This run uses the ASAP7 PDK with modified .lib files. The gates' delay, capacitance and power values were changed, so the results differ from those of the original ASAP7. The other PDK files (.lef, .gds, wire RC) are unchanged.

### src/rtl/timed_reg_writer.sv
// ============================================================================
// Module   : timed_reg_writer
// Brief    : Replays queued (timestamp, address, data) entries as one-cycle
//            register write strobes when the running tick counter reaches them.
// Revision : 1.0
// ============================================================================
`default_nettype none

module timed_reg_writer #(
    parameter int DEPTH = 8,
    parameter int AW    = 4
) (
    input  logic                     clk_i,
    input  logic                     reset_i,
    input  logic                     enable_i,
    input  logic                     clear_i,
    input  logic                     push_i,
    input  logic [31:0]              push_ts_i,
    input  logic [AW-1:0]            push_addr_i,
    input  logic [31:0]              push_data_i,
    output logic                     full_o,
    output logic                     empty_o,
    output logic [$clog2(DEPTH):0]   level_o,
    output logic [31:0]              timestamp_o,
    output logic                     wr_stb_o,
    output logic [AW-1:0]            wr_addr_o,
    output logic [31:0]              wr_data_o,
    output logic                     late_o,
    output logic                     overflow_o
);

    localparam int c_PW = $clog2(DEPTH);
    localparam int c_LW = c_PW + 1;

    logic [31:0]     r_mem_ts   [DEPTH];
    logic [AW-1:0]   r_mem_addr [DEPTH];
    logic [31:0]     r_mem_data [DEPTH];

    logic [c_PW-1:0] r_rd_ptr;
    logic [c_PW-1:0] r_wr_ptr;
    logic [c_LW-1:0] r_level;
    logic            r_full;
    logic            r_empty;
    logic [31:0]     r_ts;
    logic            r_stb;
    logic [AW-1:0]   r_addr;
    logic [31:0]     r_data;
    logic            r_late;
    logic            r_ovf;

    logic [31:0]     w_head_ts;
    logic            w_issue;
    logic            w_push_ok;
    logic [c_LW-1:0] w_level_nxt;

    assign w_head_ts = r_mem_ts[r_rd_ptr];
    // Clear wins over issue so the strobe is guaranteed low after a flush.
    assign w_issue   = enable_i && !r_empty && !clear_i && (w_head_ts <= r_ts);
    assign w_push_ok = push_i && !r_full && !clear_i;

    always_comb begin
        w_level_nxt = r_level;
        case ({w_push_ok, w_issue})
            2'b10:   w_level_nxt = r_level + c_LW'(1);
            2'b01:   w_level_nxt = r_level - c_LW'(1);
            default: w_level_nxt = r_level;
        endcase
    end

    // Storage has no reset: validity is tracked entirely by the pointers.
    always_ff @(posedge clk_i) begin
        if (w_push_ok && !reset_i) begin
            r_mem_ts[r_wr_ptr]   <= push_ts_i;
            r_mem_addr[r_wr_ptr] <= push_addr_i;
            r_mem_data[r_wr_ptr] <= push_data_i;
        end
    end

    always_ff @(posedge clk_i) begin
        if (reset_i) begin
            r_rd_ptr <= '0;
            r_wr_ptr <= '0;
            r_level  <= '0;
            r_full   <= 1'b0;
            r_empty  <= 1'b1;
            r_ts     <= '0;
            r_stb    <= 1'b0;
            r_addr   <= '0;
            r_data   <= '0;
            r_late   <= 1'b0;
            r_ovf    <= 1'b0;
        end else begin
            r_ts <= enable_i ? r_ts + 32'd1 : 32'd0;

            if (clear_i) begin
                r_rd_ptr <= '0;
                r_wr_ptr <= '0;
                r_level  <= '0;
                r_full   <= 1'b0;
                r_empty  <= 1'b1;
                r_stb    <= 1'b0;
                r_late   <= 1'b0;
                r_ovf    <= 1'b0;
            end else begin
                r_stb <= w_issue;
                if (w_issue) begin
                    r_addr   <= r_mem_addr[r_rd_ptr];
                    r_data   <= r_mem_data[r_rd_ptr];
                    r_rd_ptr <= r_rd_ptr + c_PW'(1);
                    if (w_head_ts < r_ts)
                        r_late <= 1'b1;
                end
                if (w_push_ok)
                    r_wr_ptr <= r_wr_ptr + c_PW'(1);
                else if (push_i)
                    r_ovf <= 1'b1;
                r_level <= w_level_nxt;
                r_empty <= (w_level_nxt == '0);
                r_full  <= (w_level_nxt == c_LW'(DEPTH));
            end
        end
    end

    assign full_o      = r_full;
    assign empty_o     = r_empty;
    assign level_o     = r_level;
    assign timestamp_o = r_ts;
    assign wr_stb_o    = r_stb;
    assign wr_addr_o   = r_addr;
    assign wr_data_o   = r_data;
    assign late_o      = r_late;
    assign overflow_o  = r_ovf;

endmodule

`default_nettype wire
### config.mk
export PLATFORM = asap7
export DESIGN_NAME = timed_reg_writer
export DESIGN_NICKNAME = d
export VERILOG_FILES = /design/src/rtl/timed_reg_writer.sv
export SDC_FILE = /design/constraint.sdc
export NUM_CORES = 1
export LEC_CHECK = 0
export BUFFER_PORTS_ARGS = -buffer_cell BUFx2_ASAP7_75t_R
export CORE_ASPECT_RATIO = 0.6
export CORE_MARGIN = 1
export CORE_UTILIZATION = 57
export CORNER = TC
export CTS_CLUSTER_SIZE = 30
export DETAILED_ROUTE_END_ITERATION = 12
export GPL_ROUTABILITY_DRIVEN = 0
export PLACE_DENSITY = 0.77
export SYNTH_ARGS = -nofsm -noshare
export SYNTH_HDL_FRONTEND = slang
export SYNTH_SLANG_ARGS = --single-unit
export TC_NLDM_LIB_FILES = /design/modified/asap7sc7p5t_AO_RVT_TT_nldm_211120.lib /design/modified/asap7sc7p5t_INVBUF_RVT_TT_nldm_220122.lib /design/modified/asap7sc7p5t_OA_RVT_TT_nldm_211120.lib /design/modified/asap7sc7p5t_SIMPLE_RVT_TT_nldm_211120.lib /design/modified/asap7sc7p5t_SEQ_RVT_TT_nldm_220123.lib
### constraint.sdc
# times in ps, capacitances in fF
create_clock -name clk_i -period 870 [get_ports clk_i]
set_input_delay 174 -clock clk_i [delete_from_list [all_inputs] [get_ports clk_i]]
set_output_delay 174 -clock clk_i [all_outputs]
set_load 0.5 [all_outputs]
### asap7_excerpts/config.mk
# From asap7/config.mk (excerpt)
# A value set with ?= is a default, which the design's own settings replace.
export DONT_USE_CELLS          = *x1p*_ASAP7* *xp*_ASAP7*
export DONT_USE_CELLS          += SDF* ICG*
export PLACE_DENSITY ?= 0.60
export MIN_ROUTING_LAYER       ?= M2
export MIN_CLK_ROUTING_LAYER   ?= M4
export MAX_ROUTING_LAYER       ?= M7
### asap7_excerpts/tech.lef
# From asap7/lef/asap7_tech_1x_201209.lef (excerpt)
LAYER M2
  TYPE ROUTING ;
  DIRECTION HORIZONTAL ;
  WIDTH 0.018 ;
  PITCH 0.045 0.036 ;
END M2
LAYER M3
  TYPE ROUTING ;
  DIRECTION VERTICAL ;
  PITCH 0.036 ;
  WIDTH 0.018 ;
END M3
LAYER M4
  TYPE ROUTING ;
  DIRECTION HORIZONTAL ;
  PITCH 0.048 ;
  WIDTH 0.024 ;
END M4
LAYER M5
  TYPE ROUTING ;
  DIRECTION VERTICAL ;
  PITCH 0.048 ;
  WIDTH 0.024 ;
END M5
LAYER M6
  TYPE ROUTING ;
  DIRECTION HORIZONTAL ;
  PITCH 0.064 ;
  WIDTH 0.032 ;
END M6
LAYER M7
  TYPE ROUTING ;
  DIRECTION VERTICAL ;
  PITCH 0.064 ;
  WIDTH 0.032 ;
  TYPE ROUTING ;
  DIRECTION VERTICAL ;
END M7
# From asap7/lef/asap7sc7p5t_28_R_1x_220121a.lef (excerpt)
SITE asap7sc7p5t
  CLASS CORE ;
  SIZE 0.054 BY 0.270 ;
END asap7sc7p5t
### asap7_excerpts/setRC.tcl
# From asap7/setRC.tcl (excerpt)
# kohm/um and fF/um, for estimates until the routed wires are extracted.
set_layer_rc -layer M2 -resistance 4.62311E-02 -capacitance 1.84542E-01
set_layer_rc -layer M3 -resistance 3.63251E-02 -capacitance 1.53955E-01
set_layer_rc -layer M4 -resistance 2.03083E-02 -capacitance 1.89434E-01
set_layer_rc -layer M5 -resistance 1.93005E-02 -capacitance 1.71593E-01
set_layer_rc -layer M6 -resistance 1.18619E-02 -capacitance 1.76146E-01
set_layer_rc -layer M7 -resistance 1.25311E-02 -capacitance 1.47030E-01
set_wire_rc -signal -resistance 3.23151E-02 -capacitance 1.73323E-01
set_wire_rc -clock -resistance 5.13971E-02 -capacitance 1.44549E-01
### asap7_excerpts/modified/cells.lib
/* Modified .lib (not the original ASAP7 values) */
/* Excerpt of the modified library that the flow read. Cells: for some kinds of gate, the type with
   the most total area after synthesis of the first run. Some cells of the worst setup path after
   layout of the first run are included. Some of that path's arcs have their delay table, with only
   the index points near the path's slews and loads. Of an arc's conditions, only those that set its
   delay on the path are kept. The other tables are samples, cut to their first index points. Units
   and nominal conditions, the same in each file, are given once. Everything else is left out. */
/* /design/modified/asap7sc7p5t_AO_RVT_TT_nldm_211120.lib (modified) */
library (asap7sc7p5t_AO_RVT_TT_nldm_211120) {
  delay_model : table_lookup;
  capacitive_load_unit (1,ff);
  leakage_power_unit : "1pW";
  time_unit : "1ps";
  voltage_unit : "1V";
  nom_voltage : 0.7;
  lu_table_template (delay_template_7x7_x1) {
    variable_1 : input_net_transition;
    variable_2 : total_output_net_capacitance;
  }
  power_lut_template (power_template_7x7_x1) {
    variable_1 : input_transition_time;
    variable_2 : total_output_net_capacitance;
  }
  cell (AO21x1_ASAP7_75t_R) {
    area : 0.08748;
    leakage_power () {
      value : 165.013;
    }
    pin (Y) {
      direction : output;
      function : "(A1 * A2) + (B)";
      max_capacitance : 46.08;
      internal_power () {
        related_pin : "B";
        when : "(!A1 * !A2)";
        rise_power (power_template_7x7_x1) {
          index_1 ("5, 10");
          index_2 ("0.72, 1.44");
          values ( \
            "0.075804, 0.0788445", \
            "0.072684, 0.0755528" \
          );
        }
      }
    }
    pin (A1) {
      direction : input;
      capacitance : 0.550465;
    }
    pin (A2) {
      direction : input;
      capacitance : 0.56432;
    }
    pin (B) {
      direction : input;
      capacitance : 0.56503;
    }
  }
  cell (AO32x1_ASAP7_75t_R) {
    area : 0.11664;
    pin (Y) {
      direction : output;
      function : "(A1 * A2 * A3) + (B1 * B2)";
      max_capacitance : 46.08;
      timing () {
        related_pin : "B2";
        timing_sense : positive_unate;
        timing_type : combinational;
        when : "(A1 * A2 * !A3 * B1)";
        cell_rise (delay_template_7x7_x1) {
          index_1 ("20, 40, 80");
          index_2 ("1.44, 2.88");
          values ( \
            "23.7182, 28.9882", \
            "26.8953, 32.213", \
            "31.74, 37.2002" \
          );
        }
      }
    }
    pin (A1) {
      direction : input;
      capacitance : 0.497375;
    }
    pin (A2) {
      direction : input;
      capacitance : 0.412703;
    }
    pin (A3) {
      direction : input;
      capacitance : 0.460674;
    }
    pin (B1) {
      direction : input;
      capacitance : 0.43862;
    }
    pin (B2) {
      direction : input;
      capacitance : 0.397122;
    }
  }
}
/* /design/modified/asap7sc7p5t_INVBUF_RVT_TT_nldm_220122.lib (modified) */
library (asap7sc7p5t_INVBUF_RVT_TT_nldm_211120) {
  lu_table_template (delay_template_7x7_x1) {
    variable_1 : input_net_transition;
    variable_2 : total_output_net_capacitance;
  }
  cell (BUFx2_ASAP7_75t_R) {
    area : 0.0729;
    leakage_power () {
      value : 129.605;
    }
    pin (Y) {
      direction : output;
      function : "A";
      max_capacitance : 92.16;
    }
    pin (A) {
      direction : input;
      capacitance : 0.812104;
    }
  }
  cell (BUFx6f_ASAP7_75t_R) {
    area : 0.1458;
    pin (Y) {
      direction : output;
      function : "A";
      max_capacitance : 184.32;
      timing () {
        related_pin : "A";
        timing_sense : positive_unate;
        timing_type : combinational;
        cell_fall (delay_template_7x7_x1) {
          index_1 ("20, 40");
          index_2 ("92.16, 184.32");
          values ( \
            "50.4196, 85.7801", \
            "54.9132, 90.2797" \
          );
        }
      }
    }
    pin (A) {
      direction : input;
      capacitance : 1.82836;
    }
  }
  cell (INVx1_ASAP7_75t_R) {
    area : 0.04374;
    leakage_power () {
      value : 34.2764;
    }
    pin (Y) {
      direction : output;
      function : "!A";
      max_capacitance : 46.08;
      timing () {
        related_pin : "A";
        timing_sense : negative_unate;
        timing_type : combinational;
        cell_fall (delay_template_7x7_x1) {
          index_1 ("80, 160");
          index_2 ("11.52, 23.04, 46.08");
          values ( \
            "49.6664, 76.7653, 131.045", \
            "67.2543, 98.1784, 152.501" \
          );
        }
      }
    }
    pin (A) {
      direction : input;
      capacitance : 0.650924;
    }
  }
}
/* /design/modified/asap7sc7p5t_OA_RVT_TT_nldm_211120.lib (modified) */
library (asap7sc7p5t_OA_RVT_TT_nldm_211120) {
  lu_table_template (delay_template_7x7_x1) {
    variable_1 : input_net_transition;
    variable_2 : total_output_net_capacitance;
  }
  cell (OA211x2_ASAP7_75t_R) {
    area : 0.11664;
    leakage_power () {
      value : 141.017;
    }
    pin (Y) {
      direction : output;
      function : "(A1 * B * C) + (A2 * B * C)";
      max_capacitance : 92.16;
      timing () {
        related_pin : "B";
        timing_sense : positive_unate;
        timing_type : combinational;
        when : "(A1 * A2 * C)";
        cell_fall (delay_template_7x7_x1) {
          index_1 ("40, 80");
          index_2 ("1.44, 2.88");
          values ( \
            "38.6595, 41.8752", \
            "49.9427, 53.2475" \
          );
        }
      }
    }
    pin (A1) {
      direction : input;
      capacitance : 0.566187;
    }
    pin (A2) {
      direction : input;
      capacitance : 0.599613;
    }
    pin (B) {
      direction : input;
      capacitance : 0.456822;
    }
    pin (C) {
      direction : input;
      capacitance : 0.469167;
    }
  }
}
/* /design/modified/asap7sc7p5t_SIMPLE_RVT_TT_nldm_211120.lib (modified) */
library (asap7sc7p5t_SIMPLE_RVT_TT_nldm_211120) {
  lu_table_template (delay_template_7x7_x1) {
    variable_1 : input_net_transition;
    variable_2 : total_output_net_capacitance;
  }
  power_lut_template (power_template_7x7_x1) {
    variable_1 : input_transition_time;
    variable_2 : total_output_net_capacitance;
  }
  cell (AND3x1_ASAP7_75t_R) {
    area : 0.08748;
    leakage_power () {
      value : 97.7372;
    }
    pin (Y) {
      direction : output;
      function : "(A * B * C)";
      max_capacitance : 46.08;
    }
    pin (A) {
      direction : input;
      capacitance : 0.595653;
    }
    pin (B) {
      direction : input;
      capacitance : 0.558545;
    }
    pin (C) {
      direction : input;
      capacitance : 0.557813;
    }
  }
  cell (AND5x1_ASAP7_75t_R) {
    area : 0.11664;
    pin (Y) {
      direction : output;
      function : "(A * B * C * D * E)";
      max_capacitance : 368.64;
      timing () {
        related_pin : "E";
        timing_sense : positive_unate;
        timing_type : combinational;
        cell_rise (delay_template_7x7_x1) {
          index_1 ("5, 10, 20, 40, 80, 160");
          index_2 ("5.76, 11.52, 23.04");
          values ( \
            "52.7555, 73.244, 112.976", \
            "53.6067, 74.0889, 113.824", \
            "54.9913, 75.4667, 115.194", \
            "57.2122, 77.7036, 117.438", \
            "60.7647, 81.2997, 121.077", \
            "65.47, 86.2094, 126.217" \
          );
        }
      }
    }
    pin (A) {
      direction : input;
      capacitance : 0.520609;
    }
    pin (B) {
      direction : input;
      capacitance : 0.472339;
    }
    pin (C) {
      direction : input;
      capacitance : 0.471401;
    }
    pin (D) {
      direction : input;
      capacitance : 0.472855;
    }
    pin (E) {
      direction : input;
      capacitance : 0.510074;
    }
  }
  cell (MAJx2_ASAP7_75t_R) {
    area : 0.13122;
    leakage_power () {
      value : 129.783;
    }
    pin (Y) {
      direction : output;
      function : "(A * B) + (A * C) + (B * C)";
      max_capacitance : 92.16;
      timing () {
        related_pin : "A";
        timing_sense : positive_unate;
        timing_type : combinational;
        cell_rise (delay_template_7x7_x1) {
          index_1 ("5, 10, 20");
          index_2 ("1.44, 2.88, 5.76");
          values ( \
            "12.4297, 14.6353, 18.3803", \
            "13.2758, 15.477, 19.2218", \
            "15.1312, 17.3238, 21.0681" \
          );
        }
      }
    }
    pin (A) {
      direction : input;
      capacitance : 0.603594;
    }
    pin (B) {
      direction : input;
      capacitance : 1.13899;
    }
    pin (C) {
      direction : input;
      capacitance : 0.9686;
    }
  }
  cell (NAND2x1_ASAP7_75t_R) {
    area : 0.08748;
    leakage_power () {
      value : 62.0401;
    }
    pin (Y) {
      direction : output;
      function : "(!A) + (!B)";
      max_capacitance : 46.08;
      timing () {
        related_pin : "A";
        timing_sense : negative_unate;
        timing_type : combinational;
        cell_rise (delay_template_7x7_x1) {
          index_1 ("5, 10");
          index_2 ("0.72, 1.44");
          values ( \
            "7.67905, 9.87256", \
            "8.94845, 11.214" \
          );
        }
      }
    }
    pin (A) {
      direction : input;
      capacitance : 1.22783;
    }
    pin (B) {
      direction : input;
      capacitance : 1.22801;
    }
  }
  cell (NOR2x1_ASAP7_75t_R) {
    area : 0.08748;
    leakage_power () {
      value : 109.144;
    }
    pin (Y) {
      direction : output;
      function : "(!A * !B)";
      max_capacitance : 46.08;
      timing () {
        related_pin : "B";
        timing_sense : negative_unate;
        timing_type : combinational;
        cell_rise (delay_template_7x7_x1) {
          index_1 ("80, 160, 320");
          index_2 ("0.72, 1.44");
          values ( \
            "18.9053, 25.0401", \
            "24.0029, 32.1874", \
            "30.3127, 40.9294" \
          );
        }
      }
      internal_power () {
        related_pin : "B";
        rise_power (power_template_7x7_x1) {
          index_1 ("5, 10");
          index_2 ("0.72, 1.44");
          values ( \
            "0.232643, 0.237202", \
            "0.225267, 0.232283" \
          );
        }
      }
    }
    pin (A) {
      direction : input;
      capacitance : 1.17159;
    }
    pin (B) {
      direction : input;
      capacitance : 1.1901;
    }
  }
  cell (OR3x1_ASAP7_75t_R) {
    area : 0.08748;
    leakage_power () {
      value : 103.726;
    }
    pin (Y) {
      direction : output;
      function : "(A) + (B) + (C)";
      max_capacitance : 46.08;
    }
    pin (A) {
      direction : input;
      capacitance : 0.603339;
    }
    pin (B) {
      direction : input;
      capacitance : 0.564123;
    }
    pin (C) {
      direction : input;
      capacitance : 0.564415;
    }
  }
  cell (OR4x1_ASAP7_75t_R) {
    area : 0.10206;
    pin (Y) {
      direction : output;
      function : "(A) + (B) + (C) + (D)";
      max_capacitance : 46.08;
      timing () {
        related_pin : "B";
        timing_sense : positive_unate;
        timing_type : combinational;
        cell_fall (delay_template_7x7_x1) {
          index_1 ("10, 20");
          index_2 ("0.72, 1.44, 2.88");
          values ( \
            "36.0623, 40.2227, 46.9497", \
            "38.287, 42.4363, 49.1626" \
          );
        }
      }
    }
    pin (A) {
      direction : input;
      capacitance : 0.608098;
    }
    pin (B) {
      direction : input;
      capacitance : 0.562892;
    }
    pin (C) {
      direction : input;
      capacitance : 0.558733;
    }
    pin (D) {
      direction : input;
      capacitance : 0.578577;
    }
  }
  cell (XNOR2x2_ASAP7_75t_R) {
    area : 0.16038;
    leakage_power () {
      value : 160.845;
    }
    pin (Y) {
      direction : output;
      function : "(A * B) + (!A * !B)";
      max_capacitance : 92.16;
      timing () {
        related_pin : "B";
        timing_sense : negative_unate;
        timing_type : combinational;
        when : "!A";
        cell_rise (delay_template_7x7_x1) {
          index_1 ("10, 20, 40");
          index_2 ("1.44, 2.88, 5.76");
          values ( \
            "18.1398, 20.1409, 23.8057", \
            "19.9605, 21.9767, 25.6424", \
            "22.9781, 24.9924, 28.6566" \
          );
        }
      }
    }
    pin (A) {
      direction : input;
      capacitance : 1.18664;
    }
    pin (B) {
      direction : input;
      capacitance : 1.14722;
    }
  }
}
/* /design/modified/asap7sc7p5t_SEQ_RVT_TT_nldm_220123.lib (modified) */
library (asap7sc7p5t_SEQ_RVT_TT_nldm_220123) {
  lu_table_template (delay_template_7x7) {
    variable_1 : input_net_transition;
    variable_2 : total_output_net_capacitance;
  }
  power_lut_template (passive_power_template_7x1) {
    variable_1 : input_transition_time;
  }
  cell (DFFHQNx1_ASAP7_75t_R) {
    area : 0.2916;
    leakage_power () {
      value : 165.411;
    }
    pin (QN) {
      direction : output;
      function : "IQN";
      max_capacitance : 46.08;
      timing () {
        related_pin : "CLK";
        timing_sense : non_unate;
        timing_type : rising_edge;
        cell_rise (delay_template_7x7) {
          index_1 ("10, 20");
          index_2 ("23.04, 46.08");
          values ( \
            "99.371, 162.013", \
            "101.623, 164.259" \
          );
        }
      }
    }
    pin (CLK) {
      direction : input;
      capacitance : 0.607662;
      internal_power () {
        when : "(!D * !QN)";
        fall_power (passive_power_template_7x1) {
          index_1 ("5, 10, 20");
          values ( \
            "0.350041, 0.347947, 0.344349" \
          );
        }
      }
    }
    pin (D) {
      direction : input;
      capacitance : 0.715292;
    }
    ff (IQN,IQNN) {
      clocked_on : "CLK";
      next_state : "!D";
    }
  }
}
(results with the modified .lib)
Use of the excerpt's cells after synthesis of the first run
Instances and area
  DFFHQNx1: number 630, area of all instances 183.708 sq um
  NOR2x1: number 588, area of all instances 51.438 sq um
  AO21x1: number 565, area of all instances 49.426 sq um
  NAND2x1: number 331, area of all instances 28.956 sq um
  OA211x2: number 217, area of all instances 25.311 sq um
  BUFx2: number 231, area of all instances 16.840 sq um
  INVx1: number 295, area of all instances 12.903 sq um
  OR3x1: number 116, area of all instances 10.148 sq um
  AND3x1: number 83, area of all instances 7.261 sq um
  XNOR2x2: number 26, area of all instances 4.170 sq um
  OR4x1: number 11, area of all instances 1.123 sq um
  MAJx2: number 6, area of all instances 0.787 sq um
  AND5x1: number 3, area of all instances 0.350 sq um
  AO32x1: number 2, area of all instances 0.233 sq um
  types not in the excerpt (16): number 199, area of all instances 23.080 sq um
  total: number 3303, area of all instances 415.734 sq um

Worst setup path after layout of the first run, arc by arc
Loads are pin plus wire capacitance. Wire resistance can move a delay away from a plain table lookup.
Launch
  path type: register to register
  launch clock arrival: 76.9 ps
Arcs
  DFFHQNx1: timing arc CLK to QN, transitions rise to rise, input wire delay 0.0 ps, slew at the input 16.2 ps, fanout 25, output load 23.70 fF, cell delay 99.5 ps, arrival at the output 176.3 ps
  INVx1: timing arc A to Y, transitions rise to fall, input wire delay 3.9 ps, slew at the input 157.5 ps, fanout 18, output load 16.84 fF, cell delay 79.1 ps, arrival at the output 259.3 ps
  AND2x2: timing arc A to Y, transitions fall to fall, input wire delay 0.9 ps, slew at the input 109.6 ps, fanout 19, output load 18.51 fF, cell delay 63.8 ps, arrival at the output 324.0 ps
  OA211x2: timing arc B to Y, transitions fall to fall, input wire delay 8.9 ps, slew at the input 71.0 ps, fanout 1, output load 0.75 fF, cell delay 45.8 ps, arrival at the output 378.7 ps
  OR4x1: timing arc B to Y, transitions fall to fall, input wire delay 0.1 ps, slew at the input 11.4 ps, fanout 2, output load 2.45 fF, cell delay 45.1 ps, arrival at the output 423.8 ps
  XNOR2x2: timing arc B to Y, transitions fall to rise, input wire delay 0.3 ps, slew at the input 27.2 ps, fanout 1, output load 0.66 fF, cell delay 19.9 ps, arrival at the output 444.0 ps
  AND5x1: timing arc E to Y, transitions rise to rise, input wire delay 0.1 ps, slew at the input 5.7 ps, fanout 2, output load 5.05 fF, cell delay 49.2 ps, arrival at the output 493.3 ps
  AND5x1: timing arc E to Y, transitions rise to rise, input wire delay 3.0 ps, slew at the input 49.3 ps, fanout 2, output load 1.95 fF, cell delay 44.4 ps, arrival at the output 540.7 ps
  AO32x1: timing arc B2 to Y, transitions rise to rise, input wire delay 0.2 ps, slew at the input 23.4 ps, fanout 2, output load 2.07 fF, cell delay 26.5 ps, arrival at the output 567.4 ps
  OAI21x1: timing arc A2 to Y, transitions rise to fall, input wire delay 0.2 ps, slew at the input 20.2 ps, fanout 2, output load 3.99 fF, cell delay 16.7 ps, arrival at the output 584.3 ps
  BUFx6f: timing arc A to Y, transitions fall to fall, input wire delay 0.9 ps, slew at the input 26.6 ps, fanout 81, output load 92.68 fF, cell delay 23.6 ps, arrival at the output 608.8 ps
  NOR2x1: timing arc B to Y, transitions fall to rise, input wire delay 99.9 ps, slew at the input 313.9 ps, fanout 1, output load 0.81 fF, cell delay 31.3 ps, arrival at the output 739.9 ps
  OA21x2: timing arc A1 to Y, transitions rise to rise, input wire delay 0.1 ps, slew at the input 47.7 ps, fanout 1, output load 0.80 fF, cell delay 25.3 ps, arrival at the output 765.3 ps
End of the path
  arrival: 765.4 ps
  required time: 933.7 ps
  setup slack: 168.3 ps

(results with the modified .lib)
==> run metrics, run 1 <==
share of layout cells above drive strength 1=0.184; crit path launch type=register; cell count after synthesis=3303; RSZ-0062 raised after global routing=false; largest net degree at the start of global routing=166; CP Capture Type=register; final worst path period share=0.807; switching power=486 uW; IO Port Bufs=149; HP Class=reg2reg; GR M2 Demand/Resource=0.306; WS Path Type=reg2reg; vias per cell=8.03; # resized after CTS=0; drt wl/cell=2.42 um; Final setup viols=0; fmax=1.43 GHz; filler instances=3567; Max Cap Viol=0; number of antenna diodes=0; Unique masters post-synth=30; mapped cell area=416 sq um; Detailed Route WL=8430 um; Antenna Nets Post-Route=0; CTS max path bufs=3; Hold-fix buffers, CTS=0; Sequential Area=184 sq um; final setup margin=168 ps; DP Wirelength=5130 um; crit path cell chain=INVx1 -> AND2x2 -> OA211x2 -> OR4x1 -> XNOR2x2 -> AND5x1 -> AND5x1 -> AO32x1 -> OAI21x1 -> BUFx6f -> NOR2x1 -> OA21x2; routed via count=27900; GRT Util Overall=0.117; CP max FO=81; # IOs=150; Rows=77; die area=845 sq um; leak pwr=377 nW; Initial DRC Count=696; most frequent cells in the layout=628 x DFFHQNx1, 588 x NOR2x1, 565 x AO21x1; CP bufs+invs=2; Clk pwr share=0.352; Pins Over Slew Limit=105; M3 Use GR=0.220; Worst Path Arrival=765 ps; post-synthesis net count=3377; Seq/Total Area, Yosys=0.442; failing checks=slew limit; DRC viols=0; vias in the first global route=24800; multi-input logic area=202 sq um; post-layout min period=702 ps; syn_area_per_cell=0.126 sq um; status=finished with violations; M4 usage=0.0250; area grow syn2layout=3.08%; Largest delay share family, worst path=simple AND/OR/NAND/NOR gates; CTS tree=done; synth warn=1; die width=36.9 um; peak supply drop=0.00236 V; slowest CP cell=DFFHQNx1; TNS Setup=0 ps; share of async-settable or async-resettable flops after synthesis=0; CTS buffer count=25; clk slew on worst S/H paths=20 ps; Slowest Stage Delay on Critical Path=99 ps; first-pass GRT wire length=13100 um; Initial Util=0.574; Top FF cell, synth=DFFHQNx1; Slew @ Worst Pin=647 ps; CTS Root Cell=BUFx8; Pwr Density=3020 nW/um^2; final hold violations=0; sequential share of power=0.485; # H-tree levels=1; internal cell power=806 uW; fraction of power consumed by combinational cells=0.164; Pre-antenna DRT Iters=6; switching share of power=0.376; worst skew pair latency=81 ps; Clock Skew=13.2 ps; most common cell after layout, fill and taps aside=DFFHQNx1; Worst EP required=934 ps; flops & latches, synth=630; Slew Limit Headroom=-1.02; busiest grt layer=M2; Sink Count=630; die height=22.9 um; Net count, final=3351; post-CTS setup buffer count=0; Critical Path Most Common Cell=AND5x1; grt total ovfl=0; core footprint=724 sq um; dpl ws=213 ps
per-layer routing:
layer,vias up,wire [um]
M7,-,0
M4,196,982
M5,6,261
M6,0,0
M2,15100,3450
M3,1762,3730
M1,10800,-
state kept, by name (all words and copies together) (netlist names), named ones only:
signal and flops:
wr_stb_o 1, full_o 1, overflow_o 1, empty_o 1, r_rd_ptr 3, level_o 4
r_mem_ts 256, r_wr_ptr 3, r_mem_addr 32, r_mem_data 256, wr_addr_o 4, late_o 1
wr_data_o 32, timestamp_o 32
through the flow:
stage / power (mW) / area, sq um / hold WS, ps / utilization / cells
after detailed placement: 0.854 / 419 / 52.9 / 0.578 / 3441
after floorplan: 0.820 / 416 / 48.5 / - / 3303
final: 1.29 / 429 / 53.2 / 0.592 / 3481
after global placement: 0.850 / 419 / 52.0 / 0.578 / 3441
after CTS: 1.30 / 428 / 52.8 / 0.591 / 3479
after global routing: 1.33 / 429 / 54.4 / 0.592 / 3481
Yosys cell counts, types with 2 or more instances:
| master | count | share of area |
|---|---|---|
| NOR3x1 | 5 | 0.0019 |
| AO211x2 | 8 | 0.0045 |
| DFFHQNx1 | 630 | 0.44 |
| INVx1 | 295 | 0.031 |
| OR3x1 | 116 | 0.024 |
| AO32x1 | 2 | 0.00056 |
| NAND3x1 | 4 | 0.0015 |
| XNOR2x2 | 26 | 0.010 |
| AND5x1 | 3 | 0.00084 |
| AND4x1 | 13 | 0.0032 |
| AND3x1 | 83 | 0.017 |
| OA21x2 | 52 | 0.013 |
| AO33x2 | 26 | 0.0091 |
| OA211x2 | 217 | 0.061 |
| OR4x1 | 11 | 0.0027 |
| NOR2x1 | 588 | 0.12 |
| OR5x1 | 3 | 0.00084 |
| NAND2x1 | 331 | 0.070 |
| AO221x1 | 5 | 0.0018 |
| BUFx2 | 231 | 0.041 |
| AOI21x1 | 3 | 0.00084 |
| AO22x1 | 2 | 0.00063 |
| MAJx2 | 6 | 0.0019 |
| AO21x1 | 565 | 0.12 |
| OR2x2 | 13 | 0.0027 |
| OAI21x1 | 20 | 0.0056 |
| AND2x2 | 42 | 0.0088 |
power by group through the flow:
stage,clock network (mW),logic (mW),registers (mW)
after CTS,0.458,0.210,0.629
after detailed placement,0,0.209,0.645
final,0.454,0.212,0.627
after floorplan,0,0.180,0.641
after global placement,0,0.206,0.644
after global routing,0.479,0.222,0.630
worst reg2reg max path, stage delays in order, from the launching register on:
cell and delay [ps]:
DFFHQNx1 99, INVx1 83, AND2x2 65, OA211x2 55, OR4x1 45, XNOR2x2 20
AND5x1 49, AND5x1 47, AO32x1 27, OAI21x1 17, BUFx6f 24, NOR2x1 131
OA21x2 25
worst paths after layout:
path	cells after the start	slack, ps	endpoint	start
setup / recovery	12	168	wr_data_o[29]	register
hold / removal	2	53	timestamp_o[8]	timestamp_o[8]
setup reg to reg	12	168	wr_data_o[29]	register
hold reg to reg	2	53	timestamp_o[8]	timestamp_o[8]
layout make-up:
cell class	count	area share
Clock inverter	13	0.00316
Inverter	295	0.0302
Tap cell	193	0.0131
Sequential cell	630	0.429
Clock buffer	25	0.0177
Multi-Input combinational cell	2147	0.472
Timing Repair Buffer	178	0.0349
kinds of logic after synthesis:
kind of cell	Yosys count	synth area share
xor+xnor	27	0.0104
buf+inv	526	0.0715
flops	630	0.442
fa+ha+maj	7	0.00238
compound gates	901	0.216
simple gates	1212	0.258
(Power assumes the default switching activity.)
==> inputs of run 2 (changes only) <==
--- a/config.mk
+++ b/config.mk
@@ -5,15 +5,16 @@
 export SDC_FILE = /design/constraint.sdc
 export NUM_CORES = 1
 export LEC_CHECK = 0
+export ABC_AREA = 1
 export BUFFER_PORTS_ARGS = -buffer_cell BUFx2_ASAP7_75t_R
 export CORE_ASPECT_RATIO = 0.6
 export CORE_MARGIN = 1
-export CORE_UTILIZATION = 57
+export CORE_UTILIZATION = 56
 export CORNER = TC
 export CTS_CLUSTER_SIZE = 30
 export DETAILED_ROUTE_END_ITERATION = 12
 export GPL_ROUTABILITY_DRIVEN = 0
-export PLACE_DENSITY = 0.77
+export PLACE_DENSITY = 0.79
 export SYNTH_ARGS = -nofsm -noshare
 export SYNTH_HDL_FRONTEND = slang
 export SYNTH_SLANG_ARGS = --single-unit
==> constraint.sdc (replaced) <==
# times in ps, capacitances in fF
create_clock -name clk_i -period 620 [get_ports clk_i]
set_input_delay 124 -clock clk_i [delete_from_list [all_inputs] [get_ports clk_i]]
set_output_delay 124 -clock clk_i [all_outputs]
set_load 0.5 [all_outputs]
(results with the modified .lib)
==> run metrics, run 2 <==
status=finished, final reports clean (was finished with violations); Top FF cell, synth=DFFHQNx1 (unchanged); mapped cell area=439 sq um (was 416 sq um); # IOs=150 (unchanged); grt total ovfl=0 (unchanged); final hold violations=0 (unchanged); post-CTS setup buffer count=0 (unchanged); flops & latches, synth=630 (unchanged); Pwr Density=3970 nW/um^2 (was 3020 nW/um^2); Pins Over Slew Limit=0 (was 105); synth cell count leaders=630 x DFFHQNx1, 469 x AO21x1, 411 x NAND2x1 (was 630 x DFFHQNx1, 588 x NOR2x1, 565 x AO21x1); adder-cell area share of the yosys netlist=0.00256 (was 0.00238); Worst EP required=685 ps (was 934 ps); vias in the first global route=25200 (was 24800); routed via count=28900 (was 27900); first-pass GRT wire length=13700 um (was 13100 um); routed wl M4=1060 um (was 982 um); syn_area_per_cell=0.128 sq um (was 0.126 sq um); cell count after synthesis=3440 (was 3303); synth warn=1 (unchanged); post-synthesis net count=3514 (was 3377); Max Cap Viol=0 (unchanged); Clock Skew=15.7 ps (was 13.2 ps); leak pwr=400 nW (was 377 nW); crit path launch type=register (unchanged); CTS Root Cell=BUFx8 (unchanged); Initial Util=0.563 (was 0.574); clk slew on worst S/H paths=18 ps (was 20 ps); Worst Path Arrival=615 ps (was 765 ps); Yosys top cell area share=0.419 (was 0.442); TNS Setup=0 ps (unchanged); RSZ-0062 raised after global routing=false (unchanged); HP Class=reg2reg (unchanged); post-layout min period=551 ps (was 702 ps); Seq/Total Area, Yosys=0.419 (was 0.442); number of antenna diodes=0 (unchanged); most frequent cell after synthesis=DFFHQNx1 (unchanged); Final setup viols=0 (unchanged); CTS max path bufs=3 (unchanged); most common cell after layout, fill and taps aside=DFFHQNx1 (unchanged); xor and xnor fraction of the mapped netlist area=0.0143 (was 0.0104); Slew @ Worst Pin=266 ps (was 647 ps); fmax=1.82 GHz (was 1.43 GHz); CP max FO=70 (was 81); DP Wirelength=5510 um (was 5130 um); # resized after CTS=0 (unchanged); main combinational cell family by area after synthesis=compound AO/OA/AOI/OAI gates (was simple AND/OR/NAND/NOR gates); die area=903 sq um (was 845 sq um); vias per cell=7.92 (was 8.03); Regs by FF count=r_mem_data x256, r_mem_ts x256 (unchanged); Initial DRC Count=778 (was 696); drt wl/cell=2.44 um (was 2.42 um); dominant cell type by area after synthesis=DFFHQNx1 (unchanged); Rows=80 (was 77); hold path startpoint=r_mem_ts[1][0] (was timestamp_o[8]); largest net degree at the start of global routing=105 (was 166); post-synthesis simple-gate area fraction=0.188 (was 0.258); reg2reg end=r_rd_ptr[2] (was wr_data_o[29]); WL M2=3930 um (was 3450 um); Reg2Reg Depth=17 (was 12); WS Path Type=reg2reg (unchanged); DRC viols=0 (unchanged); compound-cell area share of the yosys netlist=0.295 (was 0.216); die width=38.1 um (was 36.9 um); Pre-antenna DRT Iters=4 (was 6); share of layout cells above drive strength 1=0.175 (was 0.184); Worst Hold Slack=47.0 ps (was 53.2 ps); Slew Limit Headroom=0.168 (was -1.02); Sink Count=630 (unchanged); CTS buffer count=25 (unchanged); Detailed Route WL=8910 um (was 8430 um); GRT Util Overall=0.117 (about the same); # H-tree levels=1 (unchanged); Unique masters post-synth=34 (was 30); share of async-settable or async-resettable flops after synthesis=0 (unchanged); CTS tree=done (unchanged); Area contributors post-synth=DFFHQNx1 42%, AO21x1 9.3%, NAND2x1 8.2% (was DFFHQNx1 44%, NOR2x1 12%, AO21x1 12%); area grow syn2layout=2.75% (was 3.08%); final worst path period share=0.888 (was 0.807); die height=23.7 um (was 22.9 um); worst skew pair latency=83 ps (was 81 ps); most frequent cells in the layout=627 x DFFHQNx1, 469 x AO21x1, 411 x NAND2x1 (was 628 x DFFHQNx1, 588 x NOR2x1, 565 x AO21x1); peak supply drop=0.00238 V (was 0.00236 V); R2R setup slack=69 ps (was 168 ps); Antenna Nets Post-Route=0 (unchanged); Hold-fix buffers, CTS=0 (unchanged); hold path cells=2 (unchanged); Net count, final=3502 (was 3351); WHS Endpoint=r_mem_ts[1][0] (was timestamp_o[8]); M3 WL=3700 um (was 3730 um); CP Capture Type=register (unchanged); IO Port Bufs=149 (unchanged); core footprint=779 sq um (was 724 sq um)
run 2: cell types whose count changed after synthesis, sizes merged, moves of 67 or more:
cell,delta
AO21,-96
INV,+85
OA21,+197
NAND2,+88
AO221,+67
NOR2,-180
OA211,-180
OR3,-107
AOI21,+297
run 2: area by class of cell:
| class | count | area (sq um) |
|---|---|---|
| multi-input combinational | 2195 | 220 |
| timing repair buffer | 196 | 16.1 |
| sequential | 630 | 184 |
| inverter | 380 | 16.8 |
| clock buffer | 27 | 7.87 |
| clock inverter | 16 | 0.860 |
| fill | 4041 | 328 |
| tap | 201 | 5.86 |
run 2: layer usage:
layer | share of wire | track usage | vias up
M1 | - | - | 11200
M2 | 0.44 | 0.331 | 15800
M3 | 0.42 | 0.202 | 1704
M4 | 0.12 | 0.0249 | 163
M5 | 0.024 | 0.0167 | 0
M6 | 0 | 0 | 0
M7 | 0 | 0 | -
run 2: critical path, stage by stage, from the launching register on:
cell and delay (ps):
DFFHQNx3 59, BUFx6f 23, AOI21x1 35, OAI21x1 15, NAND2x1 23, NAND2x1 10, XOR2x2 19, NAND2x2 10
INVx1 11, NAND2x1 17, NOR2x1 19, NAND2x1 21, NOR2x2 19, AOI21x1 35, INVx2 48, AND3x1 37
AOI21x1 12, OA21x2 22
run 2: power breakdown:
| part | leakage [nW] | internal (mW) | switching [mW] |
|---|---|---|---|
| clock | 12.2 | 0.167 | 0.475 |
| combinational | 290 | 0.140 | 0.173 |
| sequential | 98.2 | 0.787 | 0.0482 |
run 2: worst max path at each step:
stage                         from     endpoint  cells past startpoint  slack (ps)
after floorplan           register      empty_o                     22         231
after global placement    register  r_rd_ptr[2]                     18         129
after detailed placement  register     register                     18         121
after CTS                 register     register                     19         113
after global routing      register  r_rd_ptr[2]                     17          71
final                     register  r_rd_ptr[2]                     17          69
run 2: kinds of logic after synthesis:
family                   Yosys count
XOR/XNOR                          39
flip-flops                       630
adder cells (fa/ha/maj)            8
buffers and inverters            615
AND/OR/NAND/NOR                  911
AO/OA/AOI/OAI                   1237
run 2: stage by stage:
stage               cells  utilization  total power, mW  instance area (sq um)  setup slack (ps)
finish               3645        0.579             1.79                    451              69.4
global route         3645        0.579             1.84                    451              71.3
CTS                  3645        0.579             1.80                    451               113
detailed placement   3602        0.568             1.17                    442               121
global placement     3602        0.568             1.17                    442               129
floorplan            3440            -             1.13                    439               231
==> inputs of run 3 (changes only) <==
--- a/config.mk
+++ b/config.mk
@@ -6,7 +6,7 @@
 export NUM_CORES = 1
 export LEC_CHECK = 0
 export ABC_AREA = 1
-export BUFFER_PORTS_ARGS = -buffer_cell BUFx2_ASAP7_75t_R
+export BUFFER_PORTS_ARGS = -buffer_cell BUFx4_ASAP7_75t_R
 export CORE_ASPECT_RATIO = 0.6
 export CORE_MARGIN = 1
 export CORE_UTILIZATION = 56
(results with the modified .lib)
==> run metrics, run 3 (synthesis gave the netlist of run 2 again) <==
TNS Setup=0 ps (unchanged); drt wl/cell=2.41 um (was 2.44 um); most common cell after layout, fill and taps aside=DFFHQNx1 (unchanged); first-pass GRT wire length=13500 um (was 13700 um); RSZ-0062 raised after global routing=false (unchanged); Pwr Density=3950 nW/um^2 (was 3970 nW/um^2); area grow syn2layout=3.99% (was 2.75%); Sink Count=630 (unchanged); post-layout min period=543 ps (was 551 ps); Clk pwr share=0.360 (was 0.359); status=finished, final reports clean (unchanged); Clock Skew=13.6 ps (was 15.7 ps); crit path launch type=register (unchanged); routed via count=28800 (was 28900); final hold violations=0 (unchanged); IO Port Bufs=149 (unchanged); Initial Util=0.563 (unchanged); Pins Over Slew Limit=0 (unchanged); crit path cell chain=BUFx10 -> AOI21x1 -> OAI21x1 -> NAND2x1 -> NAND2x1 -> XOR2x2 -> NAND2x2 -> INVx1 -> NAND2x1 -> NOR2x1 -> NAND2x1 -> NOR2x2 -> AOI21x1 -> INVx2 -> AND3x1 -> AOI21x1 -> OA21x2 (was BUFx6f -> AOI21x1 -> OAI21x1 -> NAND2x1 -> NAND2x1 -> XOR2x2 -> NAND2x2 -> INVx1 -> NAND2x1 -> NOR2x1 -> NAND2x1 -> NOR2x2 -> AOI21x1 -> INVx2 -> AND3x1 -> AOI21x1 -> OA21x2); die height=23.7 um (unchanged); HP Class=reg2reg (unchanged); die area=903 sq um (unchanged); final worst path period share=0.876 (was 0.888); Regs by FF count=r_mem_data x256, r_mem_ts x256 (unchanged); multi-input logic area=220 sq um (unchanged); CP max FO=105 (was 70); Slew Limit Headroom=0.229 (was 0.168); CTS buffer count=25 (unchanged); Slew @ Worst Pin=247 ps (was 266 ps); DRC viols=0 (unchanged); worst skew pair latency=82 ps (was 83 ps); switching power=704 uW (was 696 uW); slowest CP cell=DFFHQNx3 (unchanged); internal cell power=1.10 mW (was 1.09 mW); vias per cell=7.89 (was 7.92); Max Cap Viol=0 (unchanged); Critical Path Most Common Cell=NAND2x1 (unchanged); Worst Path Arrival=606 ps (was 615 ps); vias in the first global route=25200 (about the same); DP Wirelength=5620 um (was 5510 um); fraction of power consumed by combinational cells=0.176 (was 0.175); dpl ws=124 ps (was 121 ps); WS Path Type=reg2reg (unchanged); clk slew on worst S/H paths=19 ps (was 18 ps); Worst EP required=683 ps (was 685 ps); CTS Root Cell=BUFx8 (unchanged); Final setup viols=0 (unchanged); CTS tree=done (unchanged); grt total ovfl=0 (unchanged); final setup margin=76.9 ps (was 69.4 ps); Initial DRC Count=648 (was 778); die width=38.1 um (unchanged); GRT Util Overall=0.115 (was 0.117); # H-tree levels=1 (unchanged); Slowest Stage Delay on Critical Path=58 ps (was 59 ps); Antenna Nets Post-Route=0 (unchanged); most frequent cells in the layout=627 x DFFHQNx1, 469 x AO21x1, 411 x NAND2x1 (unchanged); sequential share of power=0.464 (was 0.467); number of antenna diodes=0 (unchanged); switching share of power=0.391 (was 0.389); share of layout cells above drive strength 1=0.176 (was 0.175); fmax=1.84 GHz (was 1.82 GHz); peak supply drop=0.00256 V (was 0.00238 V); largest net degree at the start of global routing=106 (was 105); Hold-fix buffers, CTS=0 (unchanged); CP Capture Type=register (unchanged); CTS max path bufs=3 (unchanged); post-CTS setup buffer count=0 (unchanged); Detailed Route WL=8780 um (was 8910 um); leak pwr=413 nW (was 400 nW); Sequential Area=184 sq um (unchanged); Rows=80 (unchanged); # resized after CTS=0 (unchanged); Net count, final=3505 (was 3502); Pre-antenna DRT Iters=6 (was 4); # IOs=150 (unchanged); filler instances=4071 (was 4041); core footprint=779 sq um (unchanged)
[run 3: changes by cell type in the layout (fill, tap and decap cells not counted)]
cell | previous run | this run
BUFx10 | 2 | 6
BUFx2 | 149 | 0
BUFx3 | 29 | 26
BUFx4 | 0 | 149
BUFx6f | 18 | 19
CKINVDCx11 | 0 | 1
INVx1 | 379 | 378
INVx4 | 2 | 1
INVx8 | 0 | 1
[run 3: worst paths after layout]
| kind | startpoint | end | slack (ps) | cells past startpoint |
|---|---|---|---|---|
| hold / removal | r_mem_ts[1][23] | r_mem_ts[1][23] | 47 | 2 |
| hold reg to reg | r_mem_ts[1][23] | r_mem_ts[1][23] | 47 | 2 |
| setup reg to reg | register | register | 77 | 17 |
| setup / recovery | register | register | 77 | 17 |
[run 3: cell type report]
type,count,area share
multi-input cells,2195,0.481
flip-flops and latches,630,0.403
repair buffers,199,0.0467
inverters,380,0.0369
clock buffers,26,0.0169
well taps,201,0.0128
clock inverters,16,0.00275
[run 3: metal layers]
layer | vias to the layer above | wire length (um) | track usage
M1 | 11200 | - | -
M2 | 15700 | 3860 | 0.322
M3 | 1681 | 3620 | 0.197
M4 | 148 | 1090 | 0.0310
M5 | 0 | 212 | 0.0168
M6 | 0 | 0 | 0
M7 | - | 0 | 0
[run 3: worst max-delay path: cells and delay by family (launching register included)]
| family | cells | cell delay (ps) |
|---|---|---|
| flops | 1 | 58 |
| compound gates | 5 | 118 |
| buf+inv | 3 | 84 |
| simple gates | 8 | 155 |
| xor+xnor | 1 | 19 |
[run 3: metrics by stage]
step / power [mW] / utilization / area (sq um) / std cells / hold slack [ps]
after floorplan: 1.13 / - / 439 / 3440 / 45.5
after global placement: 1.17 / 0.574 / 447 / 3605 / 46.4
after detailed placement: 1.18 / 0.574 / 447 / 3605 / 46.7
after CTS: 1.81 / 0.586 / 456 / 3647 / 46.8
after global routing: 1.85 / 0.586 / 456 / 3647 / 47.9
final: 1.80 / 0.586 / 456 / 3647 / 46.7
[run 3: power by group through the flow]
stage,clock [mW],sequential [mW],combinational (mW)
after floorplan,0,0.857,0.269
after global placement,0,0.861,0.312
after detailed placement,0,0.861,0.315
after CTS,0.651,0.838,0.316
after global routing,0.682,0.837,0.333
final,0.648,0.836,0.316
